<file path="src/rtl/mac_ctrl_if.sv">
// Operand-fetch / MAC / result-write bus between mac_ctrl and its environment.
interface mac_ctrl_if;
  logic       start;
  logic       abort;
  logic [5:0] rd_addr;
  logic [7:0] rd_a;
  logic [7:0] rd_b;
  logic       mac_en;
  logic [7:0] mac_a;
  logic [7:0] mac_b;
  logic [2:0] mac_addr;
  logic [7:0] mac_out;
  logic       wr_en;
  logic [2:0] wr_addr;
  logic [7:0] wr_data;
  logic       busy;
  logic       done;

  modport master (
    input  start, abort, rd_a, rd_b, mac_out,
    output rd_addr, mac_en, mac_a, mac_b, mac_addr, wr_en, wr_addr, wr_data, busy, done
  );

  modport slave (
    output start, abort, rd_a, rd_b, mac_out,
    input  rd_addr, mac_en, mac_a, mac_b, mac_addr, wr_en, wr_addr, wr_data, busy, done
  );
endinterface

</file>
<file path="src/rtl/mac_ctrl.sv">
// Row-sequencing controller: streams 8 operand pairs per row into an external MAC,
// waits for the result to settle, then writes it back; ROWS rows per job.
module mac_ctrl #(
  parameter int unsigned ROWS    = 8,
  parameter int unsigned EN_CYC  = 10,
  parameter int unsigned CAP_DLY = 2
) (
  input  logic       clk,
  input  logic       rst,
  mac_ctrl_if.master bus
);

  localparam int unsigned CNT_W = $clog2(EN_CYC + CAP_DLY + 1);
  localparam int unsigned ROW_W = 3;
  localparam int unsigned DAT_W = 8;

  localparam logic [2:0] S_IDLE  = 3'd0;
  localparam logic [2:0] S_PREF  = 3'd1;
  localparam logic [2:0] S_RUN   = 3'd2;
  localparam logic [2:0] S_DRAIN = 3'd3;
  localparam logic [2:0] S_WRITE = 3'd4;
  localparam logic [2:0] S_DONE  = 3'd5;

  logic [2:0]       state_q,   state_d;
  logic [ROW_W-1:0] row_q,     row_d;
  logic [ROW_W-1:0] k_q,       k_d;
  logic [CNT_W-1:0] cnt_q,     cnt_d;
  logic             mac_en_q,  mac_en_d;
  logic [DAT_W-1:0] mac_a_q,   mac_a_d;
  logic [DAT_W-1:0] mac_b_q,   mac_b_d;
  logic             wr_en_q,   wr_en_d;
  logic [ROW_W-1:0] wr_addr_q, wr_addr_d;
  logic [DAT_W-1:0] wr_data_q, wr_data_d;
  logic             busy_q,    busy_d;
  logic             done_q,    done_d;

  always_ff @(posedge clk or negedge rst) begin
    if (!rst) begin
      state_q   <= S_IDLE;
      row_q     <= '0;
      k_q       <= '0;
      cnt_q     <= '0;
      mac_en_q  <= 1'b0;
      mac_a_q   <= '0;
      mac_b_q   <= '0;
      wr_en_q   <= 1'b0;
      wr_addr_q <= '0;
      wr_data_q <= '0;
      busy_q    <= 1'b0;
      done_q    <= 1'b0;
    end else begin
      state_q   <= state_d;
      row_q     <= row_d;
      k_q       <= k_d;
      cnt_q     <= cnt_d;
      mac_en_q  <= mac_en_d;
      mac_a_q   <= mac_a_d;
      mac_b_q   <= mac_b_d;
      wr_en_q   <= wr_en_d;
      wr_addr_q <= wr_addr_d;
      wr_data_q <= wr_data_d;
      busy_q    <= busy_d;
      done_q    <= done_d;
    end
  end

  // Operands are loaded on the edge entering each RUN cycle, so the address runs one element ahead.
  always_comb begin
    state_d   = state_q;
    row_d     = row_q;
    k_d       = k_q;
    cnt_d     = cnt_q;
    mac_en_d  = mac_en_q;
    mac_a_d   = mac_a_q;
    mac_b_d   = mac_b_q;
    wr_en_d   = 1'b0;
    wr_addr_d = wr_addr_q;
    wr_data_d = wr_data_q;
    done_d    = 1'b0;

    case (state_q)
      S_IDLE: begin
        if (bus.start) begin
          state_d = S_PREF;
          row_d   = '0;
          k_d     = '0;
        end
      end
      S_PREF: begin
        state_d  = S_RUN;
        k_d      = ROW_W'(1);
        cnt_d    = '0;
        mac_en_d = 1'b1;
        mac_a_d  = bus.rd_a;
        mac_b_d  = bus.rd_b;
      end
      S_RUN: begin
        if (cnt_q == CNT_W'(EN_CYC - 1)) begin
          state_d  = S_DRAIN;
          cnt_d    = '0;
          mac_en_d = 1'b0;
          mac_a_d  = '0;
          mac_b_d  = '0;
        end else begin
          cnt_d   = cnt_q + CNT_W'(1);
          mac_a_d = (cnt_q < CNT_W'(7)) ? bus.rd_a : '0;
          mac_b_d = (cnt_q < CNT_W'(7)) ? bus.rd_b : '0;
          k_d     = (k_q == ROW_W'(7)) ? k_q : k_q + ROW_W'(1);
        end
      end
      S_DRAIN: begin
        if (cnt_q == CNT_W'(CAP_DLY - 1)) begin
          state_d   = S_WRITE;
          wr_en_d   = 1'b1;
          wr_addr_d = row_q;
          wr_data_d = bus.mac_out;
        end else begin
          cnt_d = cnt_q + CNT_W'(1);
        end
      end
      S_WRITE: begin
        if (row_q == ROW_W'(ROWS - 1)) begin
          state_d = S_DONE;
          done_d  = 1'b1;
        end else begin
          state_d = S_PREF;
          row_d   = row_q + ROW_W'(1);
          k_d     = '0;
        end
      end
      S_DONE: begin
        state_d = S_IDLE;
        row_d   = '0;
        k_d     = '0;
      end
      default: state_d = S_IDLE;
    endcase

    // Abort overrides everything, including a pending write strobe and a start in IDLE.
    if (bus.abort) begin
      state_d  = S_IDLE;
      row_d    = '0;
      k_d      = '0;
      cnt_d    = '0;
      mac_en_d = 1'b0;
      mac_a_d  = '0;
      mac_b_d  = '0;
      wr_en_d  = 1'b0;
      done_d   = 1'b0;
    end

    busy_d = (state_d != S_IDLE);
  end

  assign bus.rd_addr  = {row_q, k_q};
  assign bus.mac_en   = mac_en_q;
  assign bus.mac_a    = mac_a_q;
  assign bus.mac_b    = mac_b_q;
  assign bus.mac_addr = row_q;
  assign bus.wr_en    = wr_en_q;
  assign bus.wr_addr  = wr_addr_q;
  assign bus.wr_data  = wr_data_q;
  assign bus.busy     = busy_q;
  assign bus.done     = done_q;

endmodule

</file>
<file path="src/flat_wrapper.sv">
// flat-port wrapper written by rule: the top's interface ports become plain ports
module mac_ctrl_flat 
#(
  parameter int unsigned ROWS    = 8,
  parameter int unsigned EN_CYC  = 10,
  parameter int unsigned CAP_DLY = 2
)
  (clk, rst, bus_start, bus_abort, bus_rd_a, bus_rd_b, bus_mac_out, bus_rd_addr, bus_mac_en, bus_mac_a, bus_mac_b, bus_mac_addr, bus_wr_en, bus_wr_addr, bus_wr_data, bus_busy, bus_done);
  mac_ctrl_if bus_i ();
  input  logic clk;
  input  logic rst;
  input wire logic [$bits(bus_i.start)-1:0] bus_start;
  input wire logic [$bits(bus_i.abort)-1:0] bus_abort;
  input wire logic [$bits(bus_i.rd_a)-1:0] bus_rd_a;
  input wire logic [$bits(bus_i.rd_b)-1:0] bus_rd_b;
  input wire logic [$bits(bus_i.mac_out)-1:0] bus_mac_out;
  output wire logic [$bits(bus_i.rd_addr)-1:0] bus_rd_addr;
  output wire logic [$bits(bus_i.mac_en)-1:0] bus_mac_en;
  output wire logic [$bits(bus_i.mac_a)-1:0] bus_mac_a;
  output wire logic [$bits(bus_i.mac_b)-1:0] bus_mac_b;
  output wire logic [$bits(bus_i.mac_addr)-1:0] bus_mac_addr;
  output wire logic [$bits(bus_i.wr_en)-1:0] bus_wr_en;
  output wire logic [$bits(bus_i.wr_addr)-1:0] bus_wr_addr;
  output wire logic [$bits(bus_i.wr_data)-1:0] bus_wr_data;
  output wire logic [$bits(bus_i.busy)-1:0] bus_busy;
  output wire logic [$bits(bus_i.done)-1:0] bus_done;
  assign bus_i.start = bus_start;
  assign bus_i.abort = bus_abort;
  assign bus_i.rd_a = bus_rd_a;
  assign bus_i.rd_b = bus_rd_b;
  assign bus_i.mac_out = bus_mac_out;
  assign bus_rd_addr = bus_i.rd_addr;
  assign bus_mac_en = bus_i.mac_en;
  assign bus_mac_a = bus_i.mac_a;
  assign bus_mac_b = bus_i.mac_b;
  assign bus_mac_addr = bus_i.mac_addr;
  assign bus_wr_en = bus_i.wr_en;
  assign bus_wr_addr = bus_i.wr_addr;
  assign bus_wr_data = bus_i.wr_data;
  assign bus_busy = bus_i.busy;
  assign bus_done = bus_i.done;
  mac_ctrl #(.ROWS(ROWS), .EN_CYC(EN_CYC), .CAP_DLY(CAP_DLY)) u_core (.clk(clk), .rst(rst), .bus(bus_i));
endmodule
</file>
<file path="config.mk">
export PLATFORM = asap7
export DESIGN_NAME = mac_ctrl_flat
export DESIGN_NICKNAME = d
export VERILOG_FILES = /design/src/rtl/mac_ctrl_if.sv /design/src/rtl/mac_ctrl.sv /design/src/flat_wrapper.sv
export SDC_FILE = /design/constraint.sdc
export NUM_CORES = 1
export LEC_CHECK = 0
export BUFFER_PORTS_ARGS = -buffer_cell BUFx4_ASAP7_75t_R
export CAP_MARGIN = 20
export CORE_MARGIN = 1.2
export CORE_UTILIZATION = 44
export CORNER = TC
export CTS_CLUSTER_SIZE = 16
export DETAILED_ROUTE_END_ITERATION = 10
export PLACE_DENSITY_LB_ADDON = 0.1
export SLEW_MARGIN = 10
export SYNTH_ARGS = -nofsm -noshare
export SYNTH_HDL_FRONTEND = slang
export SYNTH_SLANG_ARGS = --single-unit
</file>
<file path="constraint.sdc">
# times in ps, capacitances in fF
create_clock -name clk -period 370 [get_ports clk]
set_input_delay 55.5 -clock clk [delete_from_list [all_inputs] [get_ports clk]]
set_output_delay 55.5 -clock clk [all_outputs]
set_load 2 [all_outputs]
</file>
==> flow_metrics.tcl, run 1 <==
set metrics [dict create \
    status "complete, no violations" \
    worst_slew_pin_slew_ps 107.4 \
    fill_cells 403 \
    syn_to_final_growth_pct 31.16 \
    drt_pass1_iterations 2 \
    cts_tree "built" \
    fin_crit_ps 297.5 \
    clock-sinks 44 \
    diodes 0 \
    dr_wl_m4_um 39 \
    critPathRequiredTime_ps 409 \
    yosys.cell_types.count 37 \
    grt_pass1_wl_mm 1.019 \
    fin_area_um2 41.92 \
    grt_use_total_pct 6.430 \
    cp_num_buf_inv 2 \
    htreeDepth 2 \
    path_delay_family "flip-flops" \
    synth_area_um2 31.96 \
    final_hold_viol_count 0 \
    power.density_nw_per_um2 6207 \
    die_h_um 10.92 \
    slew_headroom_pct 66.44 \
    finalWorstSetupSlack_ps 72.48 \
    worstPathMaxFanout 24 \
    critPathKind "flop to flop" \
    cts_buffer_depth 2 \
    max_freq_mhz 3361 \
    finalWirelength_um 610 \
    synth_top_cell_area_share_pct 52.19 \
    arrival_ps 337 \
    synth_area_leader_cell "DFFASRHQNx1" \
    rsz0062_at_grt "false" \
    slowest_stage "DFFASRHQNx1" \
    ios 68 \
    yosys-top-cells-area "DFFASRHQNx1, AO22x1, INVx1, AO21x1, NOR2x1" \
    end_kind "flop" \
    maxCapViolCount 0 \
    clock_latency_ps 55 \
    period_share_pct 80.41 \
    portBuffers 67 \
    slew_viol_final 0 \
    grt_max_degree 45 \
    clockRootBuffer "BUFx2" \
    gp_congestion 0.5148 \
    rrSetupSlack_ps 72 \
    postRouteAntennaNets 0 \
    multiInputGateArea_um2 11.69 \
    wl_per_cell_um 1.584 \
    die-width_um 10.92 \
    hpwl_um 463.3 \
    skew_ps 5.997 \
    setup_violations 0 \
    critical_path.max_stage_delay_ps 105 \
    seqCellArea_um2 16.68 \
    synth.avg_cell_area_um2 0.1473 \
    gr-total-overflow 0 \
    first_global_vias 2205 \
    path_clk_slew_ps 40 \
    yosysWarnings 1 \
    drt_iter0_markers 43 \
    power_mw 0.2602 \
    final_nets 350 \
    synth_cells 217 \
    max-vdd-ir-drop_v 0.001710 \
    m3_length_um 278 \
    ys_seq_area_share_pct 52.19 \
    crit_path_start_kind "flop" \
    wl_m2_um 244 \
    placed_cell_area_um2 41.22 \
    fp.dieArea_um2 119.3 \
    power_leakage_nw 31.99 \
    cts_resized 0 \
    hold_buffers 0 \
    hold_path_class "primary input to asynchronous set/reset pin" \
    drcViolationCount 0 \
    drive_gt1_share_pct 32.20 \
    vias 2273 \
    std_cell_rows 31 \
    postCtsSetupRepairBufs 0 \
    core_area_um2 70.96 \
    numCtsBuffers 5 \
    path_cells "INVx3, AND2x2, AND3x1, BUFx3, AO21x2, OR3x2" \
    pre_cts_ws_ps 78.44 \
    via_per_inst 5.904 \
    synth-seq-cells 44 \
    tns_ps 0 \
    initial_utilization_pct 45.04 \
]
==> cell usage after synthesis <==
cell         number
NAND2x1          10
INVx4             1
OA31x2            1
DFFASRHQNx1      44
BUFx4f            1
INVx1            45
NOR2x1           11
BUFx2             7
BUFx12f           1
AO22x1           16
OA21x2            7
TIEHIx1           1
INVx3             1
AOI21x1           1
OR3x2             1
AO221x2           1
BUFx6f            2
AO21x2            6
OR2x2             2
OR5x1             1
AND4x1            3
AND2x2            5
AND3x1            4
BUFx3             2
INVx2             1
OR3x1             9
OR4x1             3
AOI211x1          1
AO21x1           13
OAI21x1           7
AOI22x1           2
OAI22x1           1
AO221x1           1
AND5x1            2
AND4x2            1
OA211x2           1
XNOR2x1           1
==> path summary, 6_finish.rpt <==
check | from | end | depth (start not counted)
min reg2reg | u_core.k_q[2]$_DFFE_PN0P_ | u_core.k_q[2]$_DFFE_PN0P_ | 1
max reg2reg | u_core.state_q[1]$_DFF_PN0_ | u_core.bus.busy$_DFF_PN0_ | 6
max in group asynchronous | rst | u_core.bus.mac_a[2]$_DFFE_PN0P_ | 1
min in group clk | bus_rd_b[0] | u_core.bus.mac_b[0]$_DFFE_PN0P_ | 2
min | rst | u_core.bus.wr_data[1]$_DFFE_PN0P_ | 1
max | u_core.state_q[1]$_DFF_PN0_ | u_core.bus.busy$_DFF_PN0_ | 6
==> placed cells by master (no fill, tap or decap) <==
cell type,n
AO21x1,13
INVx1,45
OR3x2,1
BUFx8,1
XNOR2x1,1
AOI21x1,1
AO221x1,1
OR5x1,1
OAI22x1,1
OR3x1,9
DFFASRHQNx1,44
OA21x2,7
INVx4,2
AND3x1,4
AOI211x1,1
AOI22x1,2
OR4x1,3
AND5x1,2
NOR2x1,11
OA211x2,1
OA31x2,1
OR2x2,2
AND2x2,5
AND4x2,1
INVx2,1
AO221x2,1
BUFx3,1
AND4x1,3
AO22x1,16
NAND2x1,10
BUFx4,67
INVx3,1
AO21x2,6
OAI21x1,7
BUFx2,6
TIEHIx1,44
==> through the flow <==
stage,instances,hold slack [ps],utilization (%)
detailed placement,377,62.33,58.09
floorplan,260,34.34,-
CTS,385,11.57,59.07
finish,385,9.547,59.07
global route,385,8.346,59.07
global placement,377,63.36,58.09
==> cell families (layout without fill, tap and decap cells) <==
logic type | after synthesis | after routing | synth area share, %
xor+xnor | 1 | 1 | 0.5474
buf+inv | 61 | 124 | 11.09
compound gates | 58 | 58 | 21.12
flops | 44 | 44 | 52.19
simple gates | 52 | 52 | 14.92
other cells | 1 | 44 | 0.1369
==> metal layers <==
layer,GRT usage (%),share of wire (%)
M6,0,0
M7,0,0
M5,3.563,7.9
M4,1.786,6.4
M2,15.00,40
M3,11.54,46
==> cell type report <==
type                            count  area share (%)
Tap cell                           62           4.313
Inverter                           48           5.217
Sequential cell                    44           39.79
Clock buffer                        7           1.461
Clock inverter                      1          0.2087
Timing Repair Buffer               68           16.52
Tie cell                           44           4.591
Multi-Input combinational cell    111           27.90
==> report_power, final <==
part / internal, mW / total [mW] / switching [mW]
Sequential: 0.103 / 0.112 / 0.00808
Clock: 0.0268 / 0.0712 / 0.0444
Combinational: 0.0409 / 0.0774 / 0.0365
==> state kept, by name (all words and copies together), names as in the netlist, 3 cells and up <==
register             cells
u_core.k_q               3
u_core.bus.wr_data       8
u_core.bus.mac_b         8
u_core.state_q           3
u_core.bus.wr_addr       3
u_core.bus.mac_a         8
u_core.cnt_q             4
u_core.bus.mac_addr      3
No activity file was read; power rests on OpenSTA's default activity.
==> inputs of run 2 (changes only) <==
clock period = 260 ps   (was 370 ps; I/O delays follow)
==> run 2 against run 1 <==
Worst hold slack got worse by 3.0 ps. Global-route usage increased by 0.38 points. Core utilization increased by 3.3 points. Highest routed layer unchanged. Clock skew about the same. Register-to-register slack got worse by 66 ps. Via count increased by 6.3%. Final area increased by 5.6%. Die area unchanged. Clock-buffer cell count unchanged.
==> flow_metrics.tcl, run 2 (synthesis gave the netlist of run 1 again) <==
set metrics [dict create \
    r2r_end "u_core.k_q[1]$_DFFE_PN0P_" \
    path_cells "BUFx3, AO21x1, OA31x2, OAI21x1, AO21x1, AO221x2" \
    power_leakage_nw 35.54 \
    via_per_inst 5.850 \
    whs_path_depth 2 \
    intPower_mw 0.2503 \
    initial_utilization_pct 45.04 \
    finalWirelength_um 654 \
    power_mw 0.3810 \
    clockRootBuffer "BUFx2" \
    max_freq_mhz 3952 \
    r2r_cells 6 \
    status "complete, no violations" \
    vias 2416 \
    drt_pass1_iterations 3 \
    cp_num_cells 6 \
    slew_viol_final 0 \
    slew_headroom_pct 64.74 \
    clock-sinks 44 \
    core_area_um2 70.96 \
    cts_resized 0 \
    drive_gt1_share_pct 37.61 \
    maxCapViolCount 0 \
    reg2reg_from "u_core.state_q[1]$_DFF_PN0_" \
    cts_buffer_depth 2 \
    std_cell_rows 31 \
    worst_slew_pin_slew_ps 112.8 \
    fp.dieArea_um2 119.3 \
    p_comb_share_pct 32.0 \
    clkPwrFrac_pct 27.0 \
    fin_crit_ps 253.1 \
    final_cell_mix "BUFx4, INVx1, DFFASRHQNx1, TIEHIx1, BUFx2" \
    whs_endpoint "u_core.bus.wr_data[1]$_DFFE_PN0P_" \
    worstPathMaxFanout 9 \
    diodes 0 \
    m3_length_um 314 \
    tns_ps 0 \
    hp-start "bus_mac_out[1]" \
    grt_use_total_pct 6.807 \
    seqPwrFrac_pct 41.0 \
    gr-total-overflow 0 \
    slowest_stage "DFFASRHQNx1" \
    gp_congestion 0.5092 \
    setup_violations 0 \
    power.density_nw_per_um2 8611 \
    crit_path_start_kind "flop" \
    hold_path_class "primary input to flop" \
    critPathRequiredTime_ps 304 \
    multiInputGateArea_um2 11.69 \
    htreeDepth 2 \
    cp_num_buf_inv 1 \
    path_clk_slew_ps 40 \
    end_kind "flop" \
    ios 68 \
    final_hold_viol_count 0 \
    wl_m2_um 246 \
    max-vdd-ir-drop_v 0.002606 \
    period_share_pct 97.33 \
    critical_path.max_stage_delay_ps 76 \
    die-width_um 10.92 \
    grt_pass1_wl_mm 1.065 \
    arrival_ps 297 \
    first_global_vias 2231 \
    die_h_um 10.92 \
    p_sw_share_pct 34.30 \
    rrSetupSlack_ps 7 \
    grt_max_degree 45 \
    cpMostUsedCell "AO21x1" \
    drcViolationCount 0 \
    skew_ps 6.045 \
    cts_tree "built" \
    postRouteAntennaNets 0 \
    rsz0062_at_grt "false" \
    syn_to_final_growth_pct 38.46 \
    final_nets 378 \
    critPathKind "flop to flop" \
    final_common_cell "BUFx4" \
    path_delay_family "compound AO/OA/AOI/OAI gates" \
    portBuffers 67 \
    hpwl_um 490.5 \
    numCtsBuffers 5 \
    drt_iter0_markers 91 \
    clock_latency_ps 55 \
    switchingPower_mw 0.1307 \
    wl_per_cell_um 1.584 \
    seqCellArea_um2 16.68 \
    dr_wl_m4_um 49 \
    fill_cells 424 \
]
-- run 2: cell types whose count changed in the layout (fill, tap and decap cells not counted), sizes merged --
| cell | change |
|---|---|
| BUF | +28 |
-- run 2: layout make-up --
| class | count | area share (%) |
|---|---|---|
| inverter | 48 | 4.942 |
| tap | 62 | 4.086 |
| tie | 44 | 4.349 |
| timing repair buffer | 96 | 20.92 |
| clock buffer | 7 | 1.384 |
| multi-input combinational | 111 | 26.43 |
| sequential | 44 | 37.69 |
| clock inverter | 1 | 0.1977 |
-- run 2: worst max path at each step --
| stage | slack [ps] | from | end |
|---|---|---|---|
| after floorplan | 1 | u_core.bus.mac_addr[1]$_DFFE_PN0P_ | u_core.k_q[1]$_DFFE_PN0P_ |
| after global placement | 14 | u_core.state_q[1]$_DFF_PN0_ | u_core.k_q[1]$_DFFE_PN0P_ |
| after detailed placement | 9 | u_core.state_q[0]$_DFF_PN0_ | u_core.k_q[2]$_DFFE_PN0P_ |
| after CTS | 6 | u_core.state_q[0]$_DFF_PN0_ | u_core.k_q[1]$_DFFE_PN0P_ |
| after global routing | 2 | u_core.state_q[1]$_DFF_PN0_ | u_core.k_q[1]$_DFFE_PN0P_ |
| final | 7 | u_core.state_q[1]$_DFF_PN0_ | u_core.k_q[1]$_DFFE_PN0P_ |
-- run 2: power groups by stage --
| stage | combinational (mW) | sequential (mW) | clock (mW) |
|---|---|---|---|
| CTS | 0.118 | 0.157 | 0.105 |
| global route | 0.129 | 0.157 | 0.111 |
| floorplan | 0.0690 | 0.160 | 0 |
| finish | 0.122 | 0.156 | 0.103 |
| global placement | 0.117 | 0.161 | 0 |
| detailed placement | 0.117 | 0.161 | 0 |
-- run 2: timing repair --
| item | 4_1_cts | 5_1_grt |
|---|---|---|
| hold endpoints to repair | 36 | 15 |
| hold buffers | 1 | 15 |
| endpoints found under the setup margin | 0 | 2 |
| setup buffers | 0 | 1 |
-- run 2: stage by stage --
stage	setup slack (ps)	util, %	hold slack, ps	cells	instance area, µm²
after floorplan	1.315	-	17.84	260	33.84
after global placement	14.18	59.61	64.26	388	42.30
after detailed placement	8.858	59.61	64.80	388	42.30
after CTS	5.781	60.69	0.2943	397	43.07
after global routing	2.106	62.36	0.7130	413	44.25
final	6.949	62.36	6.549	413	44.25
-- run 2: metal layers --
layer	track usage (%)	part of all wire (%)
M2	15.08	38
M3	13.11	48
M4	2.083	7.5
M5	3.220	6.6
M6	0	0
M7	0	0
==> inputs of run 3 (changes only) <==
ABC_AREA = 1   (was default)
TNS_END_PERCENT = 1   (was default)
==> run 3 against run 2 <==
Worst hold slack improved by 3.9 ps. Highest routed layer unchanged. Critical path type unchanged. Sequential cell count unchanged. Clock skew decreased by 1.0 ps. Die area increased by 23%.
==> flow_metrics.tcl, run 3 <==
set metrics [dict create \
    hold_path_class "primary input to asynchronous set/reset pin" \
    finalWirelength_um 729 \
    htreeDepth 2 \
    final_common_cell "BUFx4" \
    yosysMostFrequentCell "INVx1" \
    slowest_stage "DFFASRHQNx1" \
    synth-seq-cells 44 \
    synth_common_cells "INVx1, DFFASRHQNx1, NAND2x1" \
    power_leakage_nw 43.57 \
    first_global_vias 2615 \
    drcViolationCount 0 \
    hpwl_um 575.6 \
    max_freq_mhz 3882 \
    gp_congestion 0.5060 \
    r2r_cells 7 \
    path_cells "BUFx6f, NAND2x2, NOR2x2, AO21x2, NAND2x2, NAND2x2, NAND2x2" \
    critPathRequiredTime_ps 300 \
    ios 68 \
    synth_cells 297 \
    cpMostUsedCell "NAND2x2" \
    synth_area_um2 41.54 \
    setup_violations 0 \
    std_cell_rows 35 \
    grt_use_total_pct 6.321 \
    skew_ps 5.025 \
    end_kind "flop" \
    yosysWarnings 1 \
    drt_pass1_iterations 2 \
    synth.avg_cell_area_um2 0.1399 \
    synth_area_leader_cell "DFFASRHQNx1" \
    clockRootBuffer "BUFx2" \
    ys_seq_area_share_pct 40.15 \
    cts_tree "built" \
    arrival_ps 297 \
    vias 2703 \
    final_nets 445 \
    maxCapViolCount 0 \
    syn_to_final_growth_pct 26.43 \
    grt_max_degree 45 \
    grt_pass1_wl_mm 1.236 \
    cts_buffer_depth 2 \
    final_hold_viol_count 0 \
    power.density_nw_per_um2 7688 \
    drive_gt1_share_pct 37.32 \
    rsz0062_at_grt "true" \
    synthFlopType "DFFASRHQNx1" \
    critical_path.max_stage_delay_ps 86 \
    clock_latency_ps 55 \
    fp.dieArea_um2 146.8 \
    die-width_um 12.12 \
    diodes 0 \
    period_share_pct 99.09 \
    worstPathMaxFanout 7 \
    synth_top_cell_area_share_pct 40.15 \
    clock-sinks 44 \
    die_h_um 12.12 \
    initial_utilization_pct 45.47 \
    crit_path_start_kind "flop" \
    critPathKind "flop to flop" \
    portBuffers 67 \
    via_per_inst 5.539 \
    post-route-util_pct 57.49 \
    synth_async_sr_flop_share_pct 100.0 \
    final_cell_mix "BUFx4, INVx1, NAND2x1, DFFASRHQNx1, TIEHIx1" \
    status "complete, no violations" \
    slew_viol_final 0 \
    fin_area_um2 52.52 \
    slew_headroom_pct 65.51 \
    postRouteAntennaNets 0 \
    core_area_um2 91.34 \
    gr-total-overflow 0 \
    yosys-top-cells-area "DFFASRHQNx1, NAND2x1, OAI21x1, NAND2x2, INVx1" \
    fin_crit_ps 257.6 \
    worst_slew_pin_slew_ps 110.4 \
    path_clk_slew_ps 40 \
    drt_iter0_markers 39 \
    wl_per_cell_um 1.494 \
    placed_cell_area_um2 51.09 \
    numCtsBuffers 5 \
    yosys.cell_types.count 34 \
    max-vdd-ir-drop_v 0.002255 \
]
-- run 3: report_power, final --
part / internal, mW / total (mW) / switching (mW)
clock: 0.0382 / 0.103 / 0.0653
combinational: 0.0663 / 0.147 / 0.0804
sequential: 0.147 / 0.154 / 0.00608
total: 0.252 / 0.404 / 0.152
-- run 3: worst paths after layout --
check / startpoint / end / slack [ps]
setup / recovery: u_core.state_q[2]$_DFF_PN0_ / u_core.cnt_q[1]$_DFFE_PN0P_ / 2
hold / removal: rst / u_core.k_q[2]$_DFFE_PN0P_ / 10
setup reg to reg: u_core.state_q[2]$_DFF_PN0_ / u_core.cnt_q[1]$_DFFE_PN0P_ / 2
hold reg to reg: u_core.bus.mac_addr[2]$_DFFE_PN0P_ / u_core.bus.mac_addr[2]$_DFFE_PN0P_ / 60
max in group asynchronous: rst / u_core.bus.mac_b[4]$_DFFE_PN0P_ / 216
min in group clk: bus_mac_out[5] / u_core.bus.wr_data[5]$_DFFE_PN0P_ / 16
-- run 3: cells by family after synthesis --
logic type,count (synthesis),synth area share [%]
buffers and inverters,72,13.09
AO/OA/AOI/OAI,53,14.39
flip-flops,44,40.15
other,1,0.1053
XOR/XNOR,5,1.931
AND/OR/NAND/NOR,122,30.33
-- run 3: critical path, delay by kind of cell, from the launching register on --
kind            cells  cell delay [ps]
simple gates        5               85
buf+inv             1               33
compound gates      1               36
flops               1               86
-- run 3: what timing repair did --
item,in CTS,in global routing
hold endpoints to repair,31,1
pin swaps,0,1
hold buffers,1,1
setup endpoints to repair,1,9
resized for setup,1,3
setup buffers,1,2
-- run 3: area by class of cell --
class / count / area [µm²]
tie cells: 44 / 1.925
fillers: 553 / 38.83
clock buffers: 7 / 0.6124
flip-flops and latches: 44 / 16.68
clock inverters: 1 / 0.08748
multi-input cells: 180 / 19.52
well taps: 70 / 2.041
inverters: 52 / 2.420
repair buffers: 90 / 9.229
-- run 3: per-layer routing --
metal  global-route usage, %  up-vias  wire [µm]  part of all wire [%]
M7                         0        -          0                     0
M6                         0        0          0                     0
M5                     2.357        0         43                   5.9
M4                     2.421       39         62                   8.5
M3                     12.54      130        343                    47
M2                     13.58     1446        280                    38
M1                         -     1088          -                     -
-- run 3: through the flow --
| stage | cells | setup TNS [ps] | total power, mW | setup WS (ps) | hold slack (ps) |
|---|---|---|---|---|---|
| 6_report | 488 | 0 | 0.4037 | 2.371 | 10.48 |
| 5_1_grt | 488 | -4.809 | 0.4209 | -4.567 | 10.19 |
| 2_1_floorplan | 340 | 0 | 0.2624 | 6.598 | 17.84 |
| 3_5_place_dp | 475 | 0 | 0.3034 | 0.8873 | 62.30 |
| 4_1_cts | 485 | 0 | 0.4061 | 1.935 | 0.1244 |
| 3_3_place_gp | 475 | 0 | 0.3025 | 5.420 | 62.64 |
